`config.mk`:
```
export PLATFORM = ihp-sg13g2
export DESIGN_NAME = gray_to_rgb_flat
export DESIGN_NICKNAME = d
export VERILOG_FILES = /design/src/rtl/colorspace_pkg.sv /design/src/rtl/gray_to_rgb_if.sv /design/src/rtl/jet_colormap.sv /design/src/rtl/gray_to_rgb.sv /design/src/flat_wrapper.sv
export SDC_FILE = /design/constraint.sdc
export NUM_CORES = 1
export LEC_CHECK = 0
export ABC_AREA = 1
export BUFFER_PORTS_ARGS = -buffer_cell sg13g2_buf_2
export CORE_MARGIN = 20
export CORE_UTILIZATION = 54
export DETAILED_ROUTE_END_ITERATION = 10
export PLACE_DENSITY_LB_ADDON = 0.3
export SYNTH_ARGS = -nofsm -noshare
export SYNTH_HDL_FRONTEND = slang
export SYNTH_SLANG_ARGS = --single-unit
```
`constraint.sdc`:
```
create_clock -name I_CLK -period 1.4 [get_ports I_CLK]
set_input_delay 0.21 -clock I_CLK [delete_from_list [all_inputs] [get_ports I_CLK]]
set_output_delay 0.21 -clock I_CLK [all_outputs]
set_load 0.03 [all_outputs]
```
`src/rtl/colorspace_pkg.sv`:
```
// Shared colorspace definitions: mapping-mode encodings, channel sizing, pipeline depth.
package colorspace_pkg;

    typedef enum logic [1:0] {
        MODE_REPLICATE = 2'b00,
        MODE_JET       = 2'b01,
        MODE_THRESH    = 2'b10,
        MODE_INVERT    = 2'b11
    } mode_e;

    localparam int GRAY2RGB_LATENCY = 2;

    // Per-channel width of a packed {R,G,B} pixel.
    function automatic int chan_depth(input int pixel_depth);
        return pixel_depth / 3;
    endfunction

endpackage

```
`src/rtl/gray_to_rgb_if.sv`:
```
// Pixel stream bus for gray_to_rgb: input pixel + sampled controls, output pixel, handshakes.
interface gray_to_rgb_if
    import colorspace_pkg::*;
#(
    parameter int P_PIXEL_DEPTH = 24
);
    localparam int C = chan_depth(P_PIXEL_DEPTH);

    logic                     I_ENABLE;
    logic [P_PIXEL_DEPTH-1:0] I_PIXEL;
    logic [1:0]               I_MODE;
    logic [C-1:0]             I_THRESHOLD;
    logic                     I_READY;
    logic                     O_READY;
    logic [P_PIXEL_DEPTH-1:0] O_PIXEL;
    logic                     O_DONE;

    modport master (
        output I_ENABLE, I_PIXEL, I_MODE, I_THRESHOLD, I_READY,
        input  O_READY, O_PIXEL, O_DONE
    );

    modport slave (
        input  I_ENABLE, I_PIXEL, I_MODE, I_THRESHOLD, I_READY,
        output O_READY, O_PIXEL, O_DONE
    );
endinterface

```
`src/rtl/jet_colormap.sv`:
```
// Combinational "jet" pseudocolor: luma -> {R,G,B}, four linear segments blue->cyan->green->yellow->red.
module jet_colormap #(
    parameter int C = 8
) (
    input  logic [C-1:0]   g,
    output logic [3*C-1:0] rgb
);
    localparam logic [C-1:0] MAX  = '1;
    localparam logic [C-1:0] ZERO = '0;

    logic [1:0]   seg;
    logic [C-1:0] f;

    // Top two bits pick the segment; the rest is stretched to full scale by
    // replicating its top bits into the LSBs so f reaches exactly MAX.
    assign seg = g[C-1:C-2];
    assign f   = {g[C-3:0], g[C-3:C-4]};

    // Segment ramp selection.
    always_comb begin
        rgb = '0;
        case (seg)
            2'd0:    rgb = {ZERO, f, MAX};
            2'd1:    rgb = {ZERO, MAX, MAX - f};
            2'd2:    rgb = {f, MAX, ZERO};
            default: rgb = {MAX, MAX - f, ZERO};
        endcase
    end
endmodule

```
`src/rtl/gray_to_rgb.sv`:
```
// Grayscale -> RGB expander: 2-stage valid/ready pipeline with per-pixel mapping mode.
module gray_to_rgb
    import colorspace_pkg::*;
#(
    parameter int P_PIXEL_DEPTH = 24
) (
    input  logic          I_CLK,
    input  logic          I_RESET,
    gray_to_rgb_if.slave  bus
);
    localparam int C = chan_depth(P_PIXEL_DEPTH);
    localparam logic [C-1:0] MAX = '1;

    logic [GRAY2RGB_LATENCY:1] vld_pipe;
    logic                      adv1, adv2;

    logic [C-1:0]             g_q, thr_q;
    mode_e                    mode_q;
    logic [P_PIXEL_DEPTH-1:0] pix_q;
    logic [P_PIXEL_DEPTH-1:0] mapped;
    logic [P_PIXEL_DEPTH-1:0] jet_rgb;
    logic [C-1:0]             thr_lvl;

    // A stage may load when it is empty or the stage after it is moving.
    assign adv2        = !vld_pipe[2] || bus.I_READY;
    assign adv1        = !vld_pipe[1] || adv2;
    assign bus.O_READY = adv1;
    assign bus.O_DONE  = vld_pipe[2];
    assign bus.O_PIXEL = pix_q;

    // Stage 1: capture luma with its own mode/threshold so later control changes don't touch it.
    always_ff @(posedge I_CLK or negedge I_RESET) begin
        if (!I_RESET) begin
            vld_pipe[1] <= 1'b0;
            g_q         <= '0;
            thr_q       <= '0;
            mode_q      <= MODE_REPLICATE;
        end else if (adv1) begin
            vld_pipe[1] <= bus.I_ENABLE;
            g_q         <= bus.I_PIXEL[C-1:0];
            thr_q       <= bus.I_THRESHOLD;
            mode_q      <= mode_e'(bus.I_MODE);
        end
    end

    jet_colormap #(.C(C)) u_jet (
        .g   (g_q),
        .rgb (jet_rgb)
    );

    assign thr_lvl = (g_q >= thr_q) ? MAX : '0;

    // Mode mux feeding the output register.
    always_comb begin
        mapped = '0;
        case (mode_q)
            MODE_REPLICATE: mapped = {3{g_q}};
            MODE_JET:       mapped = jet_rgb;
            MODE_THRESH:    mapped = {3{thr_lvl}};
            MODE_INVERT:    mapped = {3{MAX - g_q}};
            default:        mapped = '0;
        endcase
    end

    // Stage 2: output register; holds while the consumer stalls.
    always_ff @(posedge I_CLK or negedge I_RESET) begin
        if (!I_RESET) begin
            vld_pipe[2] <= 1'b0;
            pix_q       <= '0;
        end else if (adv2) begin
            vld_pipe[2] <= vld_pipe[1];
            pix_q       <= mapped;
        end
    end
endmodule

```
`src/flat_wrapper.sv`:
```
// flat-port wrapper written by rule: the top's interface ports become plain ports
module gray_to_rgb_flat import colorspace_pkg::*;
#(
    parameter int P_PIXEL_DEPTH = 24
)
  (I_CLK, I_RESET, bus_I_ENABLE, bus_I_PIXEL, bus_I_MODE, bus_I_THRESHOLD, bus_I_READY, bus_O_READY, bus_O_PIXEL, bus_O_DONE);
  gray_to_rgb_if #(.P_PIXEL_DEPTH(P_PIXEL_DEPTH)) bus_i ();
  input  logic I_CLK;
  input  logic I_RESET;
  input wire logic [$bits(bus_i.I_ENABLE)-1:0] bus_I_ENABLE;
  input wire logic [$bits(bus_i.I_PIXEL)-1:0] bus_I_PIXEL;
  input wire logic [$bits(bus_i.I_MODE)-1:0] bus_I_MODE;
  input wire logic [$bits(bus_i.I_THRESHOLD)-1:0] bus_I_THRESHOLD;
  input wire logic [$bits(bus_i.I_READY)-1:0] bus_I_READY;
  output wire logic [$bits(bus_i.O_READY)-1:0] bus_O_READY;
  output wire logic [$bits(bus_i.O_PIXEL)-1:0] bus_O_PIXEL;
  output wire logic [$bits(bus_i.O_DONE)-1:0] bus_O_DONE;
  assign bus_i.I_ENABLE = bus_I_ENABLE;
  assign bus_i.I_PIXEL = bus_I_PIXEL;
  assign bus_i.I_MODE = bus_I_MODE;
  assign bus_i.I_THRESHOLD = bus_I_THRESHOLD;
  assign bus_i.I_READY = bus_I_READY;
  assign bus_O_READY = bus_i.O_READY;
  assign bus_O_PIXEL = bus_i.O_PIXEL;
  assign bus_O_DONE = bus_i.O_DONE;
  gray_to_rgb #(.P_PIXEL_DEPTH(P_PIXEL_DEPTH)) u_core (.I_CLK(I_CLK), .I_RESET(I_RESET), .bus(bus_i));
endmodule
```
# Word-level counts from Yosys, hierarchy flattened
# Index checks and enable logic that the tools add are counted.
[word_totals] out_inout_bits=26 ff_bits=44 in_bits=38
[classes] order_cmp=1 eq_ne=5 reduce_logical=6 n_mux=3 n_addsub=2
[ops] op="24-bit case mux with 4 select lines" count=1
[ops] op="24-bit case mux with 3 select lines" count=1
[ops] op="8-bit subtractor, first input constant" count=2
[ops] op="8-bit >= comparator" count=1
[ops] op="8-bit two-way mux" count=1
[ops] op="2-bit == test, second input constant" count=3
[ops] op="2-bit by 1-bit == test with 1-bit output, second input constant" count=2
[ops] op="2-bit zero test" count=2
[ops] op="1-bit zero test" count=2
[ops] op="1-bit logical OR" count=2

# Longest topological paths before layout
# Gate-level depths: netlist of the first run.
[depth] ltp_word=3 mapped_depth=13

# Cells and area by module
# A second synthesis of the first run with hierarchy kept.
[unflattened] hier_cells=301 hier_area_um2=4477.9
[by_module_without_submodules] module="gray_to_rgb" cells_each=255 area_each_um2=4111.4 n_inst=1 seq_area_each_um2=2155.5
[by_module_without_submodules] module="jet_colormap" cells_each=46 area_each_um2=366.5 n_inst=1 seq_area_each_um2=0.0

# Worst setup path after synthesis of the first run
# No wires, ideal clock.
[synth_timing] path_kind="register to register" from="register u_core.vld_pipe, in the netlist u_core.bus.O_DONE" to="register u_core.pix_q[10], in the netlist u_core.bus.O_PIXEL[10]" t_required_ns=1.282 n_path_buf=2 setup_slack_ns=0.378 arrival_time_ns=0.905 stages_incl_launch_ff=6 path_cell_list="dfrbpq_1 -> nor2b_1 -> buf_8 -> dlygate4sd2_1 -> nand2b_1 -> nor2b_1"
[synth_between] elab_chain_len=2
[synth_rtl] element="from (decl)" line_no="gray_to_rgb.sv:14" source="logic [GRAY2RGB_LATENCY:1] vld_pipe;"
[synth_rtl] element="1-bit zero test" line_no="gray_to_rgb.sv:25" source="assign adv2 = !vld_pipe[2] || bus.I_READY;"
[synth_rtl] element="1-bit logical OR" line_no="gray_to_rgb.sv:25"
[synth_rtl] element="to (signal assigned)" line_no="gray_to_rgb.sv:72" source="pix_q <= mapped;"
[synth_rtl] element="to (decl)" line_no="gray_to_rgb.sv:19" source="logic [P_PIXEL_DEPTH-1:0] pix_q;"
# Every way passes these cells.
# A chain may end at the register's enable or synchronous reset.

# Worst setup path after layout of the first run
[layout_timing] from="register u_core.g_q[2]" to="register u_core.pix_q[0], in the netlist u_core.bus.O_PIXEL[0]"
[layout_between] elab_chain_len=3
[layout_rtl] element="from (decl)" line_no="gray_to_rgb.sv:17" source="logic [C-1:0] g_q, thr_q;"
[layout_rtl] element="from (signal assigned)" line_no="gray_to_rgb.sv:40" source="g_q <= bus.I_PIXEL[C-1:0];"
[layout_rtl] element="8-bit >= comparator" line_no="gray_to_rgb.sv:51" source="assign thr_lvl = (g_q >= thr_q) ? MAX : '0;"
[layout_rtl] element="8-bit two-way mux" line_no="gray_to_rgb.sv:51"
[layout_rtl] element="24-bit case mux with 4 select lines" line_no="gray_to_rgb.sv:56" source="case (mode_q)"
# Every way passes these cells.

==> results_dict.tcl, run 1 <==
set metrics [dict create \
    status "finished, final reports clean" \
    path_buf_inv 0 \
    finalMaxSlewViolations 0 \
    wl_metal4_um 216 \
    htree_levels 3 \
    syn_avg_cell_area_um2 15.6 \
    grt_use_total 0.0619 \
    drv_fanout 0 \
    finalNetCount 378 \
    crit_arrival_ps 1280 \
    p_sw_frac 0.235 \
    tightest_slew_ps 223 \
    clk_pin_slew_ps 40 \
    cts_tree "built" \
    hold_buffers 0 \
    max_stage_delay_ps 260 \
    drc 0 \
    postSynthNetCount 306 \
    dp_cells 329 \
    slew_headroom 0.911 \
    p_leak_nw 180 \
    yosys_register_bits 44 \
    cp.required_ps 1500 \
    diodes 0 \
    finalHoldViolations 0 \
    cts_root_buffer "buf_4" \
    nWellTaps 0 \
    grt_setup_unrepaired "no" \
    dr_total_vias 1869 \
    ys_types 24 \
    antenna_found_initial 0 \
    clkPwrFrac 0.153 \
    rows 22 \
    p_comb_frac 0.232 \
    synth_warnings 1 \
    wire_per_inst_um 20.7 \
    fin_crit_ps 1170 \
    area_growth_pct 15.3 \
    post-cts-setup-buffers 0 \
    wl_um 7080 \
    grt_pass1_vias 1909 \
    coreArea_um2 7260 \
    overflow 0 \
    clkSinkCount 44 \
    clk_path_buf_depth 2 \
    post-dp-hpwl_um 5670 \
    cp-end-kind "flop" \
    p_seq_frac 0.615 \
    yosysSeqAreaShare 0.516 \
    total_power_mw 3.27 \
    viasPerCell 5.46 \
    start_util 0.575 \
    whs_ps 140 \
    switching_power_mw 0.770 \
    drtAntennaViolNets 0 \
    critPathMaxFanout 8 \
    internal-power_mw 2.50 \
    clock_skew_ps 2.86 \
    rr_worst_depth 11 \
    nFillCells 371 \
    post_cts_resize_count 0 \
    critPathLaunchType "flop" \
    cts_buffers 9 \
    fp.dieH_um 128 \
    p_per_area_nw_per_um2 679 \
    worstSetupPathType "flop to flop" \
    final_cells 342 \
    synthesis.area_um2 4180 \
    dieArea_um2 16400 \
    cp_common_cell "nand2_2" \
    design_area_um2 4820 \
    io_buffers 47 \
    vdd_drop_max_mv 5.21 \
    final-setup-viol-count 0 \
    hp-class "input pin to flop" \
    max_freq_mhz 851 \
    finalSetupTns_ps 0 \
    fin_crit_sh 0.839 \
    syn_inst 268 \
    drtIter0Drc 61 \
    cap_violations 0 \
    path_delay_family "simple AND/OR/NAND/NOR gates" \
    critPathSlowestCell "dfrbpq_1" \
    drive_gt1_frac 0.246 \
    wl_metal2_um 3550 \
    grt_max_degree 9 \
    dr_wl_metal3_um 3300 \
    die_w_um 128 \
    grt_pass1_wl_um 11200 \
    hold_path_depth 2 \
    gp_congestion 0.504 \
    path_depth 11 \
    crit_path_cell_trace "xnor2_1 > nand3_1 > nand2_1 > nand2_2 > nand2_2 > nand2_2 > nand2_2 > nand2_2 > nand2_2 > nor2b_1 > nor2b_1" \
    place_area_um2 4660 \
    firstDrtPassIters 4 \
    clk_latency_ps 220 \
    ios 64 \
]
==> layer usage <==
layer   global-route usage  up-vias  part of all wire
Metal4            0.000876        2             0.031
Metal5                   0        -            0.0016
Metal3               0.105       33              0.47
Metal1                   -     1037                 -
Metal2               0.147      797              0.50
==> cell usage after synthesis <==
cell type       n  area, um^2
a21oi_1        13         118
a221oi_1        6        87.1
a22oi_1         2        21.7
buf_1           5        36.3
buf_2           3        27.2
buf_4           1        14.5
buf_8           2        47.2
dfrbpq_1       44        2160
dlygate4sd2_1   1        14.5
inv_1          12        65.3
inv_2           3        21.8
inv_4           3        32.7
mux2_1          1        18.1
nand2_1        48         348
nand2_2        13         142
nand2b_1       25         227
nand3_1         1        9.07
nor2_1          3        21.8
nor2_2          3        32.7
nor2b_1        49         445
nor3_2          2        32.7
o21ai_1        26         236
or2_1           1        9.07
xnor2_1         1        14.5
==> cell usage in the layout (no fill, tap or decap), types with 2 or more instances in the layout <==
| cell type | instances |
|---|---|
| a21oi_1 | 13 |
| a221oi_1 | 6 |
| a22oi_1 | 2 |
| buf_1 | 22 |
| buf_2 | 50 |
| buf_4 | 10 |
| dfrbpq_1 | 44 |
| inv_1 | 16 |
| inv_2 | 3 |
| inv_4 | 3 |
| nand2_1 | 48 |
| nand2_2 | 13 |
| nand2b_1 | 25 |
| nor2_1 | 3 |
| nor2_2 | 3 |
| nor2b_1 | 49 |
| nor3_2 | 2 |
| o21ai_1 | 26 |
==> power by group through the flow <==
| stage | sequential (mW) | clock (mW) | combinational (mW) |
|---|---|---|---|
| 6_report | 2.01 | 0.499 | 0.759 |
| 2_1_floorplan | 2.16 | 0 | 0.383 |
| 3_3_place_gp | 2.02 | 0 | 0.754 |
| 4_1_cts | 2.01 | 0.514 | 0.772 |
| 5_1_grt | 2.03 | 0.559 | 0.835 |
| 3_5_place_dp | 2.03 | 0 | 0.768 |
==> worst register-to-register path, stage delays in order (launching register included) <==
cell	delay, ps
dfrbpq_1	260
xnor2_1	130
nand3_1	100
nand2_1	60
nand2_2	50
nand2_2	40
nand2_2	50
nand2_2	30
nand2_2	160
nand2_2	80
nor2b_1	50
nor2b_1	60
==> cell type report <==
cell class / instances / area (um^2) / share of cell area
multi-input cells: 194 / 1760 / 0.366
clock inverters: 4 / 21.8 / 0.00452
flip-flops and latches: 44 / 2160 / 0.447
clock buffers: 9 / 131 / 0.0271
inverters: 18 / 120 / 0.0249
repair buffers: 73 / 628 / 0.130
==> cell families after synthesis <==
| logic type | synth area share |
|---|---|
| AO/OA/AOI/OAI | 0.111 |
| XOR/XNOR | 0.00348 |
| buffers and inverters | 0.0621 |
| flip-flops | 0.516 |
| multiplexers | 0.00434 |
| AND/OR/NAND/NOR | 0.303 |
==> metrics by stage <==
stage	utilization	worst slack, ps
floorplan	-	378
global placement	0.642	226
detailed placement	0.642	207
CTS	0.663	222
global route	0.663	98.3
finish	0.663	225
==> registers in the layout (all words and copies together) (netlist names) <==
signal              count
u_core.bus.O_PIXEL     24
u_core.g_q              8
u_core.thr_q            8
u_core.mode_q           2
u_core.bus.O_DONE       1
u_core.vld_pipe         1
==> path summary, 6_finish.rpt <==
check	from	endpoint	slack, ps
min	bus_I_ENABLE	u_core.vld_pipe[1]	140
max reg2reg	u_core.g_q[2]	u_core.bus.O_PIXEL[0]	230
max in group asynchronous	I_RESET	u_core.bus.O_PIXEL[18]	780
min reg2reg	u_core.thr_q[0]	u_core.thr_q[0]	310
max	u_core.g_q[2]	u_core.bus.O_PIXEL[0]	230
min in group asynchronous	I_RESET	u_core.g_q[4]	210
No activity file was read; power rests on OpenSTA's default activity.
==> inputs of run 2 (changes only) <==
--- a/config.mk
+++ b/config.mk
@@ -5,10 +5,10 @@
 export SDC_FILE = /design/constraint.sdc
 export NUM_CORES = 1
 export LEC_CHECK = 0
-export ABC_AREA = 1
+export ABC_AREA = 0
 export BUFFER_PORTS_ARGS = -buffer_cell sg13g2_buf_2
 export CORE_MARGIN = 20
-export CORE_UTILIZATION = 54
+export CORE_UTILIZATION = 49
 export DETAILED_ROUTE_END_ITERATION = 10
 export PLACE_DENSITY_LB_ADDON = 0.3
 export SYNTH_ARGS = -nofsm -noshare
==> constraint.sdc (replaced) <==
create_clock -name I_CLK -period 0.9 [get_ports I_CLK]
set_input_delay 0.135 -clock I_CLK [delete_from_list [all_inputs] [get_ports I_CLK]]
set_output_delay 0.135 -clock I_CLK [all_outputs]
set_load 0.03 [all_outputs]
==> results_dict.tcl, run 2 <==
set metrics [dict create \
    drive_gt1_frac 0.232 \
    dieArea_um2 17900 \
    htree_levels 3 \
    gr-usage-metal3 0.110 \
    drtAntennaViolNets 0 \
    grt_use_total 0.0703 \
    finalNetCount 434 \
    coreArea_um2 8450 \
    utilization 0.660 \
    multi_input_area_um2 1710 \
    nFillCells 431 \
    cts_root_buffer "buf_4" \
    grt_setup_unrepaired "yes" \
    crit_arrival_ps 1330 \
    overflow 0 \
    fp.dieH_um 134 \
    slew_headroom 0.920 \
    clkSinkCount 44 \
    cp-end-kind "flop" \
    yosysSeqAreaShare 0.501 \
    die_w_um 134 \
    dr_total_vias 2313 \
    synthTopCellsByArea "dfrbpq_1, a22oi_1, o21ai_1, nor3_1, nand2_1" \
    hp-class "input pin to flop" \
    rows 24 \
    max_freq_mhz 814 \
    min-delay-start "bus_I_PIXEL[6]" \
    gp_congestion 0.504 \
    grt_pass1_wl_um 14100 \
    postSynthNetCount 315 \
    cts_buffers 9 \
    wire_per_inst_um 22.2 \
    final_common_cell "buf_1" \
    final-setup-viol-count 24 \
    grtUsagemetal4 0.00107 \
    crit_path_cell_trace "nand2b_1 > o21ai_1 > a221oi_1 > o21ai_1 > nand4_1 > buf_2 > buf_4 > buf_1 > a22oi_1" \
    cap_violations 0 \
    antenna_found_initial 0 \
    clk_pin_slew_ps 50 \
    nWellTaps 0 \
    regArea_um2 2170 \
    finalMaxSlewViolations 0 \
    fin_crit_sh 1.37 \
    wl_um 8900 \
    setup_ws_ps -329 \
    clk_path_buf_depth 2 \
    place_ws_ps -394 \
    worstSetupPathType "flop to flop" \
    clk_latency_ps 230 \
    fin_crit_ps 1230 \
    status "complete, but fails checks" \
    area_growth_pct 29.6 \
    ios 64 \
    max_stage_delay_ps 200 \
    grt_max_degree 9 \
    largest_register_ffs 24 \
    violations "setup timing" \
    clock_skew_ps 7.26 \
    grt_pass1_vias 2369 \
    p_comb_frac 0.255 \
    internal-power_mw 4.00 \
    p_seq_frac 0.584 \
    critPathMaxFanout 8 \
    cp-startpoint "u_core.thr_q[2]" \
    layout_common_cells "buf_1, buf_2, dfrbpq_1, inv_1, o21ai_1" \
    synth_top_area_share 0.501 \
    critPathLaunchType "flop" \
    synthesis.area_um2 4310 \
    syn_avg_cell_area_um2 15.5 \
    use_metal2 0.179 \
    ys_types 25 \
    post-dp-hpwl_um 7000 \
    synth_area_leader_cell "dfrbpq_1" \
    critPathSlowestCell "dfrbpq_2" \
    drv_fanout 0 \
    diodes 0 \
    p_sw_frac 0.253 \
    synth_warnings 1 \
    cts_tree "built" \
    ys_top_cells_by_count "dfrbpq_1, inv_1, o21ai_1" \
    io_buffers 47 \
    clkPwrFrac 0.161 \
    top_usage_layer "Metal2" \
    drtIter0Drc 152 \
    start_util 0.510 \
    p_per_area_nw_per_um2 958 \
    p_leak_nw 217 \
    cp.required_ps 1000 \
    drc 0 \
    yosysMostFrequentCell "dfrbpq_1" \
    finalHoldViolations 0 \
    vdd_drop_max_mv 11.0 \
    switching_power_mw 1.35 \
    yosys_register_bits 44 \
    r2r_start "u_core.thr_q[2]" \
    tightest_slew_ps 200 \
    synth-main-ff-cell "dfrbpq_1" \
    syn_inst 277 \
    cp_common_cell "o21ai_1" \
    viasPerCell 5.77 \
    firstDrtPassIters 4 \
    total_power_mw 5.35 \
]
-- run 2: layout make-up --
cell class,count,share of cell area
clock buffers,12,0.0273
repair buffers,131,0.240
clock inverters,4,0.00390
flip-flops and latches,44,0.388
inverters,33,0.0338
multi-input cells,177,0.307
-- run 2: cell families after synthesis --
family,after synthesis,synth area share
AOI/OAI and AO/OA,77,0.178
xor gates and xnor gates,1,0.00337
buffers and inverters,56,0.104
DFF,44,0.501
muxes,10,0.0422
and+or+nand+nor,89,0.171
-- run 2: final timing paths --
check	end	slack, ps	depth (start not counted)
worst min register to register	u_core.bus.O_PIXEL[4]	300	2
worst max register to register	u_core.bus.O_PIXEL[23]	-330	9
worst min-delay path	u_core.g_q[6]	60	3
max in group asynchronous	u_core.g_q[6]	480	2
min in group asynchronous	u_core.thr_q[0]	160	1
worst max-delay path	u_core.bus.O_PIXEL[23]	-330	9
-- run 2: per-layer routing --
metal / up-vias / wire length [um]
Metal1: 1230 / -
Metal2: 1017 / 4700
Metal3: 64 / 3830
Metal4: 2 / 368
Metal5: - / 2
-- run 2: worst max-delay path: cells and delay by family, from the launching register on --
| family | cells | cell delay [ps] |
|---|---|---|
| AOI/OAI and AO/OA | 4 | 410 |
| buffers and inverters | 3 | 290 |
| and+or+nand+nor | 2 | 210 |
| DFF | 1 | 200 |
-- run 2: repair_timing --
item,4_1_cts,5_1_grt
hold buffers,0,0
setup buffers,4,3
hold endpoints to repair,0,0
setup endpoints to repair,35,34
resized for setup,8,5
pin swaps,3,3
gates cloned,0,0
-- run 2: power by group through the flow --
stage / registers [mW] / logic (mW) / clock network, mW
after floorplan: 3.37 / 0.585 / 0
after global placement: 3.14 / 1.30 / 0
after detailed placement: 3.15 / 1.32 / 0
after CTS: 3.12 / 1.35 / 0.881
after global routing: 3.15 / 1.48 / 0.959
final: 3.12 / 1.36 / 0.863
-- run 2: per-stage QoR --
| stage | hold WS, ps | TNS [ps] | instances | area, um^2 |
|---|---|---|---|---|
| floorplan | 231 | -2970 | 277 | 4370 |
| global placement | 287 | -7100 | 378 | 5230 |
| detailed placement | 290 | -8350 | 378 | 5230 |
| CTS | 48.9 | -6870 | 398 | 5490 |
| global route | 41.5 | -9240 | 401 | 5580 |
| finish | 59.8 | -7070 | 401 | 5580 |
==> inputs of run 3 (changes only) <==
--- a/config.mk
+++ b/config.mk
@@ -5,10 +5,10 @@
 export SDC_FILE = /design/constraint.sdc
 export NUM_CORES = 1
 export LEC_CHECK = 0
-export ABC_AREA = 0
+export ABC_AREA = 1
 export BUFFER_PORTS_ARGS = -buffer_cell sg13g2_buf_2
 export CORE_MARGIN = 20
-export CORE_UTILIZATION = 49
+export CORE_UTILIZATION = 48
 export DETAILED_ROUTE_END_ITERATION = 10
 export PLACE_DENSITY_LB_ADDON = 0.3
 export SYNTH_ARGS = -nofsm -noshare
==> results_dict.tcl, run 3 (synthesis gave the netlist of run 1 again) <==
set metrics [dict create \
    status "complete, but fails checks" \
    violations "setup timing" \
    post-dp-hpwl_um 5710 \
    clk_path_buf_depth 2 \
    cts_root_buffer "buf_4" \
    io_buffers 47 \
    finalHoldViolations 0 \
    gp_congestion 0.493 \
    area_growth_pct 29.5 \
    dr_total_vias 1945 \
    rows 23 \
    nFillCells 411 \
    diodes 0 \
    cts_buffers 9 \
    vdd_drop_max_mv 11.5 \
    p_per_area_nw_per_um2 986 \
    cp.required_ps 1030 \
    p_leak_nw 206 \
    clk_latency_ps 230 \
    viasPerCell 5.08 \
    overflow 0 \
    fin_crit_ps 1030 \
    clk_pin_slew_ps 40 \
    critPathSlowestCell "dfrbpq_2" \
    finalMaxSlewViolations 0 \
    cp-end-kind "flop" \
    min-delay-start "bus_I_ENABLE" \
    drtAntennaViolNets 0 \
    clkSinkCount 44 \
    largest_register_ffs 24 \
    grt_pass1_vias 2074 \
    grt_max_degree 9 \
    critPathLaunchType "flop" \
    r2r_start "u_core.thr_q[3]" \
    max_freq_mhz 972 \
    layout_common_cells "buf_2, buf_1, nor2b_1, nand2_1, dfrbpq_1" \
    design_area_um2 5410 \
    dieArea_um2 17800 \
    final-setup-viol-count 25 \
    grt_use_total 0.0589 \
    max_stage_delay_ps 200 \
    ios 64 \
    dr_wl_metal3_um 3420 \
    nWellTaps 0 \
    wire_per_inst_um 18.6 \
    wl_metal4_um 68 \
    total_power_mw 5.33 \
    hp-class "input pin to flop" \
    start_util 0.516 \
    slew_headroom 0.920 \
    finalNetCount 416 \
    top_layer "Metal4" \
    cp-startpoint "u_core.thr_q[3]" \
    crit_arrival_ps 1150 \
    grt_pass1_wl_um 11500 \
    drc 0 \
    clock_skew_ps 3.97 \
    grt_setup_unrepaired "yes" \
    fp.dieH_um 133 \
    setup_ws_ps -129 \
    finalSetupTns_ps -2710 \
    drive_gt1_frac 0.305 \
    path_delay_family "simple AND/OR/NAND/NOR gates" \
    drtIter0Drc 104 \
    wl_um 7110 \
    worstSetupPathType "flop to flop" \
    coreArea_um2 8100 \
    crit_path_cell_trace "inv_4 > nor2_2 > nor2_2 > nor2_2 > nand2_2 > nand2_2 > nand2_2 > nand2_2 > nand2_2 > nand2_2 > buf_8 > nand2_2 > nor2b_1 > nor2b_1" \
    final_common_cell "buf_2" \
    critPathMaxFanout 8 \
    htree_levels 3 \
    cp_common_cell "nand2_2" \
    whs_ps 53.3 \
    firstDrtPassIters 4 \
    drv_fanout 0 \
    cts_tree "built" \
    cap_violations 0 \
    fin_crit_sh 1.14 \
    die_w_um 133 \
    wl_metal2_um 3620 \
    antenna_found_initial 0 \
    path_buf_inv 2 \
    tightest_slew_ps 201 \
    place_area_um2 5060 \
]
-- run 3: cell types whose count changed in the layout (fill, tap and decap cells not counted), sizes merged, moves of 5 or more --
cell    before  now
nor2b        3   49
nand2       27   61
nor3        28    2
a22oi       25    2
buf        143  123
nand2b       5   25
inv         37   22
nor2        17    6
mux2        10    1
a21oi       18   13
-- run 3: what timing repair did --
action | 4_1_cts | 5_1_grt
setup endpoints to repair | 31 | 30
resized for setup | 2 | 22
pin swaps | 2 | 6
cloned | 0 | 0
hold buffers | 0 | 0
setup buffers | 1 | 3
-- run 3: path summary, 6_finish.rpt --
kind | depth (start not counted) | endpoint | slack [ps]
max | 14 | u_core.bus.O_PIXEL[11] | -130
min | 2 | u_core.vld_pipe[1] | 50
max reg2reg | 14 | u_core.bus.O_PIXEL[11] | -130
min reg2reg | 1 | u_core.bus.O_DONE | 320
max in group asynchronous | 3 | u_core.bus.O_PIXEL[2] | 500
min in group asynchronous | 1 | u_core.bus.O_PIXEL[6] | 110
-- run 3: cell type report --
cell class	instances	area, um^2	share of cell area
Clock inverter	4	21.8	0.00403
Timing Repair Buffer	111	1150	0.212
Sequential cell	44	2170	0.401
Clock buffer	12	152	0.0282
Multi-Input combinational cell	194	1790	0.332
Inverter	18	122	0.0225
-- run 3: metal layers --
metal / track usage / vias to the layer above
Metal1: - / 1116
Metal3: 0.101 / 12
Metal4: 0 / 0
Metal2: 0.139 / 817
Metal5: 0 / -
-- run 3: report_power, final --
| group | total [mW] | internal [mW] | switching, mW |
|---|---|---|---|
| sequential | 3.11 | 3.01 | 0.101 |
| combinational | 1.37 | 0.642 | 0.723 |
| clock | 0.850 | 0.417 | 0.432 |
-- run 3: through the flow --
stage / setup WS [ps] / utilization / cells
after floorplan: -43.4 / - / 268
after global placement: -113 / 0.625 / 363
after detailed placement: -132 / 0.625 / 363
after CTS: -134 / 0.648 / 380
after global routing: -223 / 0.668 / 383
final: -129 / 0.668 / 383
